[config.mk]
export PLATFORM = ihp-sg13g2
export DESIGN_NAME = biu_multi_flat
export DESIGN_NICKNAME = d
export VERILOG_FILES = /design/src/rtl/biu_multi_if.sv /design/src/rtl/biu_multi.sv /design/src/flat_wrapper.sv
export SDC_FILE = /design/constraint.sdc
export NUM_CORES = 1
export LEC_CHECK = 0
export BUFFER_PORTS_ARGS = -buffer_cell sg13g2_buf_2
export CAP_MARGIN = 20
export CELL_PAD_IN_SITES_DETAIL_PLACEMENT = 1
export CELL_PAD_IN_SITES_GLOBAL_PLACEMENT = 1
export CORE_UTILIZATION = 38
export CTS_BUF_LIST = sg13g2_buf_4
export DETAILED_ROUTE_END_ITERATION = 10
export PLACE_DENSITY = 0.93
export SYNTH_ARGS = -nofsm -noshare
export SYNTH_HDL_FRONTEND = slang
export SYNTH_SLANG_ARGS = --single-unit
[constraint.sdc]
create_clock -name clk -period 1.8 [get_ports clk]
set_clock_uncertainty 0.2 [all_clocks]
set_input_delay 0.27 -clock clk [delete_from_list [all_inputs] [get_ports clk]]
set_output_delay 0.27 -clock clk [all_outputs]
set_load 0.02 [all_outputs]
[src/rtl/biu_multi_if.sv]
// ---------------------------------------------------------------------------
// biu_multi_if: bus bundle between the CPU data port, the BIU and the
// memory-mapped slaves.
//
//   CPU side   : daddr, dwdata, dwe, dreq   (CPU -> BIU)
//                drdata, dready, derr       (BIU -> CPU)
//   Slave side : s_daddr, s_dwdata, s_sel, s_dwe (BIU -> slaves)
//                s_drdata, s_ready               (slaves -> BIU)
//
// Modports:
//   master : the CPU data port
//   slave  : the BIU (slave of the CPU, owner of the slave-side bus)
//   periph : the collection of memory-mapped slaves
// ---------------------------------------------------------------------------
interface biu_multi_if #(
    parameter int NSLV = 4,
    parameter int AW   = 32,
    parameter int DW   = 32
);
    localparam int BW = DW / 8;

    logic [AW-1:0]      daddr;
    logic [DW-1:0]      dwdata;
    logic [BW-1:0]      dwe;
    logic               dreq;
    logic [DW-1:0]      drdata;
    logic               dready;
    logic               derr;

    logic [AW-1:0]      s_daddr;
    logic [DW-1:0]      s_dwdata;
    logic [NSLV-1:0]    s_sel;
    logic [NSLV*BW-1:0] s_dwe;
    logic [NSLV*DW-1:0] s_drdata;
    logic [NSLV-1:0]    s_ready;

    modport master (
        output daddr, dwdata, dwe, dreq,
        input  drdata, dready, derr
    );

    modport slave (
        input  daddr, dwdata, dwe, dreq,
        output drdata, dready, derr,
        output s_daddr, s_dwdata, s_sel, s_dwe,
        input  s_drdata, s_ready
    );

    modport periph (
        input  s_daddr, s_dwdata, s_sel, s_dwe,
        output s_drdata, s_ready
    );
endinterface

[src/rtl/biu_multi.sv]
// ---------------------------------------------------------------------------
// biu_multi: bus interface unit between the CPU data port and NSLV
// memory-mapped slaves.
//
// The slave is picked by daddr[SEL_LSB +: SELW]. A mapped access holds the
// one-hot select and byte enables for the whole WAIT period until the slave
// answers with s_ready or the watchdog expires after TIMEOUT cycles. Unmapped
// addresses and timeouts complete with derr=1 and a DEAD_BEEF data pattern,
// and are logged in err_addr / err_cnt (saturating).
//
// Ports:
//   clk      : system clock, all state on posedge
//   reset    : synchronous, active-high
//   bus      : biu_multi_if.slave (CPU handshake + shared slave bus)
//   err_addr : address of the most recent failed access (sticky)
//   err_cnt  : failed-access count, saturates at 255
// ---------------------------------------------------------------------------
module biu_multi #(
    parameter int NSLV    = 4,
    parameter int AW      = 32,
    parameter int DW      = 32,
    parameter int SEL_LSB = 12,
    parameter int SELW    = 3,
    parameter int TIMEOUT = 15
) (
    input  logic          clk,
    input  logic          reset,
    biu_multi_if.slave    bus,
    output logic [AW-1:0] err_addr,
    output logic [7:0]    err_cnt
);
    localparam int BW = DW / 8;
    localparam int CW = (TIMEOUT > 1) ? $clog2(TIMEOUT) : 1;
    localparam logic [CW-1:0]   CNT_LAST = CW'(TIMEOUT - 1);
    localparam logic [SELW:0]   NSLV_W   = (SELW + 1)'(NSLV);
    localparam logic [DW-1:0]   ERR_DATA = DW'(32'hDEAD_BEEF);

    typedef enum logic [1:0] {
        ST_IDLE,
        ST_WAIT,
        ST_UNMAP,
        ST_RESP
    } state_t;

    state_t             state_q, state_d;
    logic [AW-1:0]      addr_q, addr_d;
    logic [DW-1:0]      wdata_q, wdata_d;
    logic [NSLV-1:0]    sel_q, sel_d;
    logic [NSLV*BW-1:0] s_dwe_q, s_dwe_d;
    logic [CW-1:0]      cnt_q, cnt_d;
    logic [DW-1:0]      drdata_q, drdata_d;
    logic               dready_q, dready_d;
    logic               derr_q, derr_d;
    logic [AW-1:0]      err_addr_q, err_addr_d;
    logic [7:0]         err_cnt_q, err_cnt_d;

    // Address decode of the live CPU request (used only on acceptance)
    logic [SELW-1:0]    idx;
    logic               mapped;
    logic [NSLV-1:0]    dec_sel;
    logic [NSLV*BW-1:0] dec_dwe;

    // Read-data mux driven by the registered select, so only the slave that
    // owns the access can contribute data or completion.
    logic [DW-1:0]      rd_masked [NSLV];
    logic [DW-1:0]      rdata_mux;
    logic               ready_hit;

    assign idx    = bus.daddr[SEL_LSB +: SELW];
    assign mapped = ({1'b0, idx} < NSLV_W);

    genvar gi;
    generate
        for (gi = 0; gi < NSLV; gi++) begin : g_slv
            assign dec_sel[gi]            = (idx == SELW'(gi));
            assign dec_dwe[gi*BW +: BW]   = dec_sel[gi] ? bus.dwe : '0;
            assign rd_masked[gi]          = sel_q[gi] ? bus.s_drdata[gi*DW +: DW] : '0;
        end
    endgenerate

    always_comb begin
        rdata_mux = '0;
        for (int k = 0; k < NSLV; k++) begin
            rdata_mux = rdata_mux | rd_masked[k];
        end
    end

    assign ready_hit = |(bus.s_ready & sel_q);

    always_comb begin
        state_d    = state_q;
        addr_d     = addr_q;
        wdata_d    = wdata_q;
        sel_d      = sel_q;
        s_dwe_d    = s_dwe_q;
        cnt_d      = cnt_q;
        drdata_d   = drdata_q;
        dready_d   = 1'b0;
        derr_d     = 1'b0;
        err_addr_d = err_addr_q;
        err_cnt_d  = err_cnt_q;

        case (state_q)
            ST_IDLE: begin
                if (bus.dreq) begin
                    addr_d  = bus.daddr;
                    wdata_d = bus.dwdata;
                    cnt_d   = '0;
                    if (mapped) begin
                        state_d = ST_WAIT;
                        sel_d   = dec_sel;
                        s_dwe_d = dec_dwe;
                    end else begin
                        state_d = ST_UNMAP;
                    end
                end
            end
            ST_WAIT: begin
                if (ready_hit) begin
                    drdata_d = rdata_mux;
                    dready_d = 1'b1;
                    state_d  = ST_RESP;
                    sel_d    = '0;
                    s_dwe_d  = '0;
                end else if (cnt_q == CNT_LAST) begin
                    // Watchdog: this was the TIMEOUT-th cycle without an answer
                    drdata_d = ERR_DATA;
                    dready_d = 1'b1;
                    derr_d   = 1'b1;
                    state_d  = ST_RESP;
                    sel_d    = '0;
                    s_dwe_d  = '0;
                end else begin
                    cnt_d = cnt_q + 1'b1;
                end
            end
            ST_UNMAP: begin
                drdata_d = ERR_DATA;
                dready_d = 1'b1;
                derr_d   = 1'b1;
                state_d  = ST_RESP;
            end
            ST_RESP: begin
                // derr_q is the error flag being presented this cycle
                if (derr_q) begin
                    err_addr_d = addr_q;
                    if (err_cnt_q != 8'hFF) begin
                        err_cnt_d = err_cnt_q + 8'd1;
                    end
                end
                cnt_d   = '0;
                state_d = ST_IDLE;
            end
            default: begin
                state_d = ST_IDLE;
            end
        endcase
    end

    always_ff @(posedge clk) begin
        if (reset) begin
            state_q    <= ST_IDLE;
            addr_q     <= '0;
            wdata_q    <= '0;
            sel_q      <= '0;
            s_dwe_q    <= '0;
            cnt_q      <= '0;
            drdata_q   <= '0;
            dready_q   <= 1'b0;
            derr_q     <= 1'b0;
            err_addr_q <= '0;
            err_cnt_q  <= '0;
        end else begin
            state_q    <= state_d;
            addr_q     <= addr_d;
            wdata_q    <= wdata_d;
            sel_q      <= sel_d;
            s_dwe_q    <= s_dwe_d;
            cnt_q      <= cnt_d;
            drdata_q   <= drdata_d;
            dready_q   <= dready_d;
            derr_q     <= derr_d;
            err_addr_q <= err_addr_d;
            err_cnt_q  <= err_cnt_d;
        end
    end

    assign bus.drdata   = drdata_q;
    assign bus.dready   = dready_q;
    assign bus.derr     = derr_q;
    assign bus.s_daddr  = addr_q;
    assign bus.s_dwdata = wdata_q;
    assign bus.s_sel    = sel_q;
    assign bus.s_dwe    = s_dwe_q;
    assign err_addr     = err_addr_q;
    assign err_cnt      = err_cnt_q;
endmodule

[src/flat_wrapper.sv]
// flat-port wrapper written by rule: the top's interface ports become plain ports
module biu_multi_flat 
#(
    parameter int NSLV    = 4,
    parameter int AW      = 32,
    parameter int DW      = 32,
    parameter int SEL_LSB = 12,
    parameter int SELW    = 3,
    parameter int TIMEOUT = 15
)
  (clk, reset, err_addr, err_cnt, bus_daddr, bus_dwdata, bus_dwe, bus_dreq, bus_drdata, bus_dready, bus_derr, bus_s_daddr, bus_s_dwdata, bus_s_sel, bus_s_dwe, bus_s_drdata, bus_s_ready);
  biu_multi_if #(.NSLV(NSLV), .AW(AW), .DW(DW)) bus_i ();
  input  logic clk;
  input  logic reset;
  output logic [AW-1:0] err_addr;
  output logic [7:0] err_cnt;
  input wire logic [$bits(bus_i.daddr)-1:0] bus_daddr;
  input wire logic [$bits(bus_i.dwdata)-1:0] bus_dwdata;
  input wire logic [$bits(bus_i.dwe)-1:0] bus_dwe;
  input wire logic [$bits(bus_i.dreq)-1:0] bus_dreq;
  output wire logic [$bits(bus_i.drdata)-1:0] bus_drdata;
  output wire logic [$bits(bus_i.dready)-1:0] bus_dready;
  output wire logic [$bits(bus_i.derr)-1:0] bus_derr;
  output wire logic [$bits(bus_i.s_daddr)-1:0] bus_s_daddr;
  output wire logic [$bits(bus_i.s_dwdata)-1:0] bus_s_dwdata;
  output wire logic [$bits(bus_i.s_sel)-1:0] bus_s_sel;
  output wire logic [$bits(bus_i.s_dwe)-1:0] bus_s_dwe;
  input wire logic [$bits(bus_i.s_drdata)-1:0] bus_s_drdata;
  input wire logic [$bits(bus_i.s_ready)-1:0] bus_s_ready;
  assign bus_i.daddr = bus_daddr;
  assign bus_i.dwdata = bus_dwdata;
  assign bus_i.dwe = bus_dwe;
  assign bus_i.dreq = bus_dreq;
  assign bus_drdata = bus_i.drdata;
  assign bus_dready = bus_i.dready;
  assign bus_derr = bus_i.derr;
  assign bus_s_daddr = bus_i.s_daddr;
  assign bus_s_dwdata = bus_i.s_dwdata;
  assign bus_s_sel = bus_i.s_sel;
  assign bus_s_dwe = bus_i.s_dwe;
  assign bus_i.s_drdata = bus_s_drdata;
  assign bus_i.s_ready = bus_s_ready;
  biu_multi #(.NSLV(NSLV), .AW(AW), .DW(DW), .SEL_LSB(SEL_LSB), .SELW(SELW), .TIMEOUT(TIMEOUT)) u_core (.clk(clk), .reset(reset), .bus(bus_i), .err_addr(err_addr), .err_cnt(err_cnt));
endmodule
# Word-level counts from Yosys, hierarchy flattened
# Cells that the tools add are included.
word_totals:
  ff_bits: 164
  inputBits: 203
  out_inout_bits: 158
  elab_cells: 79
op_classes:
  addsub: 2
  order_cmp: 1
  n_eq_ne: 13
  n_mux: 35
  bitwise: 4
  n_reduce_logical: 13
op_table:
  columns: ["operator", "count"]
  rows:
  - ["2-to-1 mux 32 bit", 6]
  - ["OR 32 bit", 3]
  - ["2-to-1 mux 16 bit", 4]
  - ["case mux 32 bit (2 select lines)", 1]
  - ["2-to-1 mux 4 bit", 11]
  - ["case mux 16 bit (2 select lines)", 1]
  - ["case mux 4 bit (3 select lines)", 1]
  - ["adder 8 x 1 -> 8 bit, second input constant", 1]
  - ["2-to-1 mux 2 bit", 4]
  - ["!= test 8 bit, second input constant", 1]
  - ["case mux 2 bit (4 select lines)", 1]
  - ["case mux 4 bit (2 select lines)", 1]
  - ["AND reduction 2 bit", 4]
  - ["AND reduction 4 bit", 2]
  - ["equality test 3 x 2 -> 1 bit, second input constant", 2]
  - ["!= test 2 bit, second input constant", 3]
  - ["adder 4 x 1 -> 4 bit, second input constant", 1]
  - ["AND 4 bit", 1]
  - ["equality test 2 bit, second input constant", 2]
  - ["equality test 4 bit, second input constant", 1]
  - ["case mux 1 bit (2 select lines)", 2]
  - ["nonzero test 2 bit", 2]
  - ["OR reduction 4 bit", 1]
  - ["equality test 3 x 1 -> 1 bit, second input constant", 1]
  - ["9 further kinds", 11]

# Depth between registers and ports, before layout
logic_depth:
  ltp_word: 6
  ltp_mapped: 9
  ltp_nobuf: 4

# Worst setup path after synthesis
# Ideal clock, no wire load.
synth_path:
  path_kind: "reg2reg"
  startpoint: "register u_core.sel_q[0] (netlist: u_core.bus.s_sel[0])"
  endpoint: "register u_core.drdata_q[10] (netlist: u_core.bus.drdata[10])"
  setup_ps: 138
  arrival_time_ps: 1028
  required_time_ps: 1462
  path_slack_ps: 434
  stages_incl_launch_ff: 10
  n_path_buf: 5
  synth_period_minus_slack_ps: 1366
  cell_sequence: "dfrbpq_1 -> buf_8 -> a22oi_1 -> buf_4 -> and2_1 -> buf_4 -> a21o_1 -> buf_4 -> buf_8 -> a221oi_1"
synth_via:
  elab_chain_len: 6
  elab_cells_between_ends: 10
  cone_classes: "eq/ne: 1; mux: 3; bitwise: 4; reduce/logical: 2"
synth_rtl:
  columns: ["item", "line_no", "source"]
  rows:
  - ["start: declaration", "biu_multi.sv:48", "logic [NSLV-1:0] sel_q, sel_d;"]
  - ["start signal: assignment", "biu_multi.sv:177", "sel_q <= sel_d;"]
  - ["2-to-1 mux 32 bit", "biu_multi.sv:77", "assign rd_masked[gi] = sel_q[gi] ? bus.s_drdata[gi*DW +: DW] : '0;"]
  - ["OR 32 bit (3 in a row)", "biu_multi.sv:84", "rdata_mux = rdata_mux | rd_masked[k];"]
  - ["2-to-1 mux 32 bit", "biu_multi.sv:119", "if (ready_hit) begin"]
  - ["case mux 32 bit (2 select lines)", "biu_multi.sv:103", "case (state_q)"]
  - ["end signal: assignment", "biu_multi.sv:180", "drdata_q <= drdata_d;"]
  - ["end: declaration", "biu_multi.sv:51", "logic [DW-1:0] drdata_q, drdata_d;"]
# Parallel ways exist; a longest one is shown, timed or not.
# A chain may end at the register's enable or synchronous reset.

# Worst setup path in the final report
layout_path:
  startpoint: "register u_core.sel_q[0] (netlist: u_core.bus.s_sel[0])"
  endpoint: "register u_core.drdata_q[11] (netlist: u_core.bus.drdata[11])"
# Same word-level chain as after synthesis.

==> impl_results.md <==
- Overflow left after global routing: 0
- Placeable core region: 0.0365 mm2
- Portion of total power attributed to the clock network: between 20% and 30%
- Largest net degree at the start of global routing: 17
- Estimated wirelength of the detail-placed design: about 37 mm
- Setup crit start kind: flip-flop
- Max Root-Sink Buffers: 3
- Antenna viol nets, final: 0
- Initial core utilization: 39.0%
- Maximum fanout along the worst path: 8
- Leakage power: 905 nW
- Clock tree from TritonCTS: done
- Cell area after layout: between 0.02 and 0.025 mm2
- Clock transition time at the flip-flop clock pins of the worst setup and hold paths: 0.06 ns
- Number of clock buffers inserted by TritonCTS: ~50
- Worst hold path type: primary input to flip-flop
- Worst hold slack across all endpoints: between 0.02 and 0.03 ns
- Syn avg cell area: approximately 17 um2
- ANT cells: 0
- Count of state elements after synthesis: about 160
- Fill cells: between 2000 and 3000
- Number of hold violations in the final report: 0
- Relative contribution of sequential cells to total power: ~63%
- Final critical-path setup slack: -0.0293 ns
- Number of port buffers: 360
- Max-cap viol count: 0
- Worst Max-Slew Pin Slew: ~0.36 ns
- Sequential cell area: between 0.008 and 0.009 mm2
- Worst-Skew Late Latency: ~0.40 ns
- Violated checks: max-fanout violations, negative setup slack
- Root Buffer: sg13g2_buf_4
- Run status: finished with violations
- Core occupancy in the finished layout: just under 60%
- Syn Inst Count: ~860
- Pre-Repair DR Iteration Count: 5
- Total power divided by cell area: between 300 and 400 mW/mm2
- Post-route fraction of the period consumed by the critical path: 102%
- Floorplan die area: roughly 0.052 mm2
- Endpoint class of the critical path: flip-flop
- Vias per cell: roughly 6
- Sequential fraction of the synthesis area: 56.5%
- Detailed-route wire length per cell: 36.5 um
- Pre-CTS WS: ~0.0057 ns
- Switching Power: 1.65 mW
- Pins Over Slew Limit: 0
- Maximum VDD drop: ~4.7 mV
- Initial antenna violation count: 0
- DRC marker count from the first detailed-route iteration: around 780
- Final Routed Wirelength: between 50 and 60 mm
- Detailed-route via count: approximately 9500
- Combinational fraction of design power: between 10% and 20%
- Die Ht: between 200 and 250 um
- Vias in the first global route: just over 9000
- Area post-placement: ~0.019 mm2
- Area added between synthesis and finish: 49.6%
- Final routed DRC violation total: 0
- Die Width: about 230 um
- Max frequency: between 0.5 and 0.6 GHz
- CTS sink count: about 160
- Core Rows: 50
- Num tapcells: 0
- Switching portion of total power: roughly a fifth
- Number of setup violations in the final report: 1
- Final layout net count: between 1500 and 2000
- Max H-tree Level: 5
- Critical path class: flip-flop to flip-flop
- Number of top-level design ports: roughly 360
- Endpoint arrival time on the critical path: 1.82 ns
- Shortest period the worst path allows: between 1.5 and 2 ns
- Max-slew headroom: a little under nine tenths
- Routability cong.: 0.604
- Max-fanout violation count: 1
- Count of warnings emitted by yosys: 1
- Internal power: around 6.5 mW
- Required time at the worst-slack endpoint: 1.79 ns
- Total area of multi-input combinational cells: between 0.005 and 0.006 mm2
- Total routing usage reported by global routing: about an eighth
- Proportion of layout cells with a drive suffix above 1: between 20% and 30%
- Global-route wire length before repair: approximately 76 mm
- Mapped Area: roughly 0.014 mm2
- Number of different library cells in the post-synthesis netlist: 31
==> per-stage QoR <==
stage / setup TNS, ns / total power, mW / cells
after CTS: 0 / 8.02 / 1552
final: -0.0293 / 8.19 / 1573
after global routing: -0.307 / 8.43 / 1573
after global placement: 0 / 5.97 / 1411
after floorplan: 0 / 5.61 / 1019
after detailed placement: 0 / 6.01 / 1413
==> final cells by class <==
type	count	area share [%]
clock inverters	4	0.102
tie cells	164	5.60
flip-flops and latches	164	37.8
clock buffers	49	3.35
inverters	31	0.794
multi-input cells	583	24.7
repair buffers	578	27.7
==> logic make-up (layout without fill, tap and decap cells) <==
| logic type | Yosys count | after routing | synth area share [%] |
|---|---|---|---|
| compound gates | 247 | 247 | 17.7 |
| mux | 2 | 2 | 0.255 |
| simple gates | 332 | 332 | 18.7 |
| flops | 164 | 164 | 56.5 |
| other cells | 1 | 164 | 0.0511 |
| buf+inv | 108 | 662 | 6.63 |
| xor+xnor | 2 | 2 | 0.204 |
==> worst max-delay path, cell delays in order, from the launching register on <==
cell             delay [ns]
sg13g2_dfrbpq_1        0.27
sg13g2_a22oi_1         0.26
sg13g2_buf_1           0.14
sg13g2_a21oi_1         0.22
sg13g2_buf_1           0.19
sg13g2_a221oi_1        0.34
==> power by group through the flow <==
stage | combinational, mW | clock (mW) | sequential, mW
after floorplan | 0.325 | 0 | 5.28
after detailed placement | 0.781 | 0 | 5.23
final | 1.01 | 2.01 | 5.18
after CTS | 0.904 | 1.95 | 5.17
after global routing | 1.07 | 2.18 | 5.18
after global placement | 0.752 | 0 | 5.22
==> synthesized netlist by cell type <==
| library cell | number | area [um2] |
|---|---|---|
| sg13g2_or2_1 | 1 | 9.07 |
| sg13g2_xor2_1 | 2 | 29.0 |
| sg13g2_tiehi | 1 | 7.26 |
| sg13g2_a21oi_1 | 119 | 1080 |
| sg13g2_inv_1 | 31 | 169 |
| sg13g2_buf_4 | 9 | 131 |
| sg13g2_and3_2 | 1 | 12.7 |
| sg13g2_nor2_1 | 10 | 72.6 |
| sg13g2_nor4_2 | 1 | 21.8 |
| sg13g2_nor3_1 | 5 | 45.4 |
| sg13g2_nor2b_1 | 8 | 72.6 |
| sg13g2_a21o_1 | 1 | 12.7 |
| sg13g2_buf_8 | 7 | 165 |
| sg13g2_mux2_1 | 2 | 36.3 |
| sg13g2_nand3_1 | 15 | 136 |
| sg13g2_a221oi_1 | 26 | 377 |
| sg13g2_a22oi_1 | 66 | 716 |
| sg13g2_and2_1 | 33 | 299 |
| sg13g2_nor4_1 | 2 | 21.8 |
| sg13g2_dfrbpq_1 | 164 | 8030 |
| sg13g2_nand2b_1 | 5 | 45.4 |
| sg13g2_nand2_1 | 234 | 1700 |
| sg13g2_nand4_1 | 2 | 21.8 |
| sg13g2_buf_1 | 42 | 305 |
| sg13g2_a21oi_2 | 1 | 14.5 |
| sg13g2_nand3b_1 | 10 | 127 |
| sg13g2_and3_1 | 2 | 25.4 |
| sg13g2_o21ai_1 | 34 | 308 |
| sg13g2_and4_1 | 2 | 29.0 |
| sg13g2_or3_1 | 1 | 12.7 |
| sg13g2_buf_2 | 19 | 172 |
==> state kept, by name, indices dropped and copies added (netlist names), 2 cells and up <==
signal,cells
u_core.bus.s_daddr,32
u_core.bus.s_sel,4
u_core.bus.s_dwe,16
u_core.state_q,2
u_core.err_cnt,8
u_core.bus.s_dwdata,32
u_core.cnt_q,4
u_core.err_addr,32
u_core.bus.drdata,32
==> metal layers <==
layer	vias to the layer above	wire, um	global-route usage [%]
Metal4	7	3830	0.436
Metal3	495	22600	19.2
Metal5	-	105	0
Metal2	4634	30900	34.7
Metal1	4333	-	-
==> worst paths after layout <==
check	startpoint	to	slack [ns]	cells after the start
max reg2reg	u_core.bus.s_sel[0]	u_core.bus.drdata[11]	-0.03	5
min reg2reg	u_core.bus.drdata[22]	u_core.bus.drdata[22]	0.10	2
min	bus_s_drdata[105]	u_core.bus.drdata[9]	0.03	4
max	u_core.bus.s_sel[0]	u_core.bus.drdata[11]	-0.03	5
==> timing repair <==
item	in CTS	in global routing
setup buffers	0	2
hold buffers	86	19
setup endpoints to repair	0	16
resized for setup	0	4
endpoints found under the hold margin	94	11
==> cell usage in the layout (no fill, tap or decap), drive strengths merged, types with 3 or more instances in the layout <==
cell / n
tiehi: 164
and3: 3
nor2b: 8
a221oi: 26
nand3: 15
dfrbpq: 164
inv: 35
nor3: 5
and2: 33
nor4: 3
a22oi: 66
a21oi: 120
nand2b: 5
nand3b: 10
nor2: 10
nand2: 234
dlygate4sd3: 105
o21ai: 34
buf: 522
No activity file was read; power rests on OpenSTA's default activity.
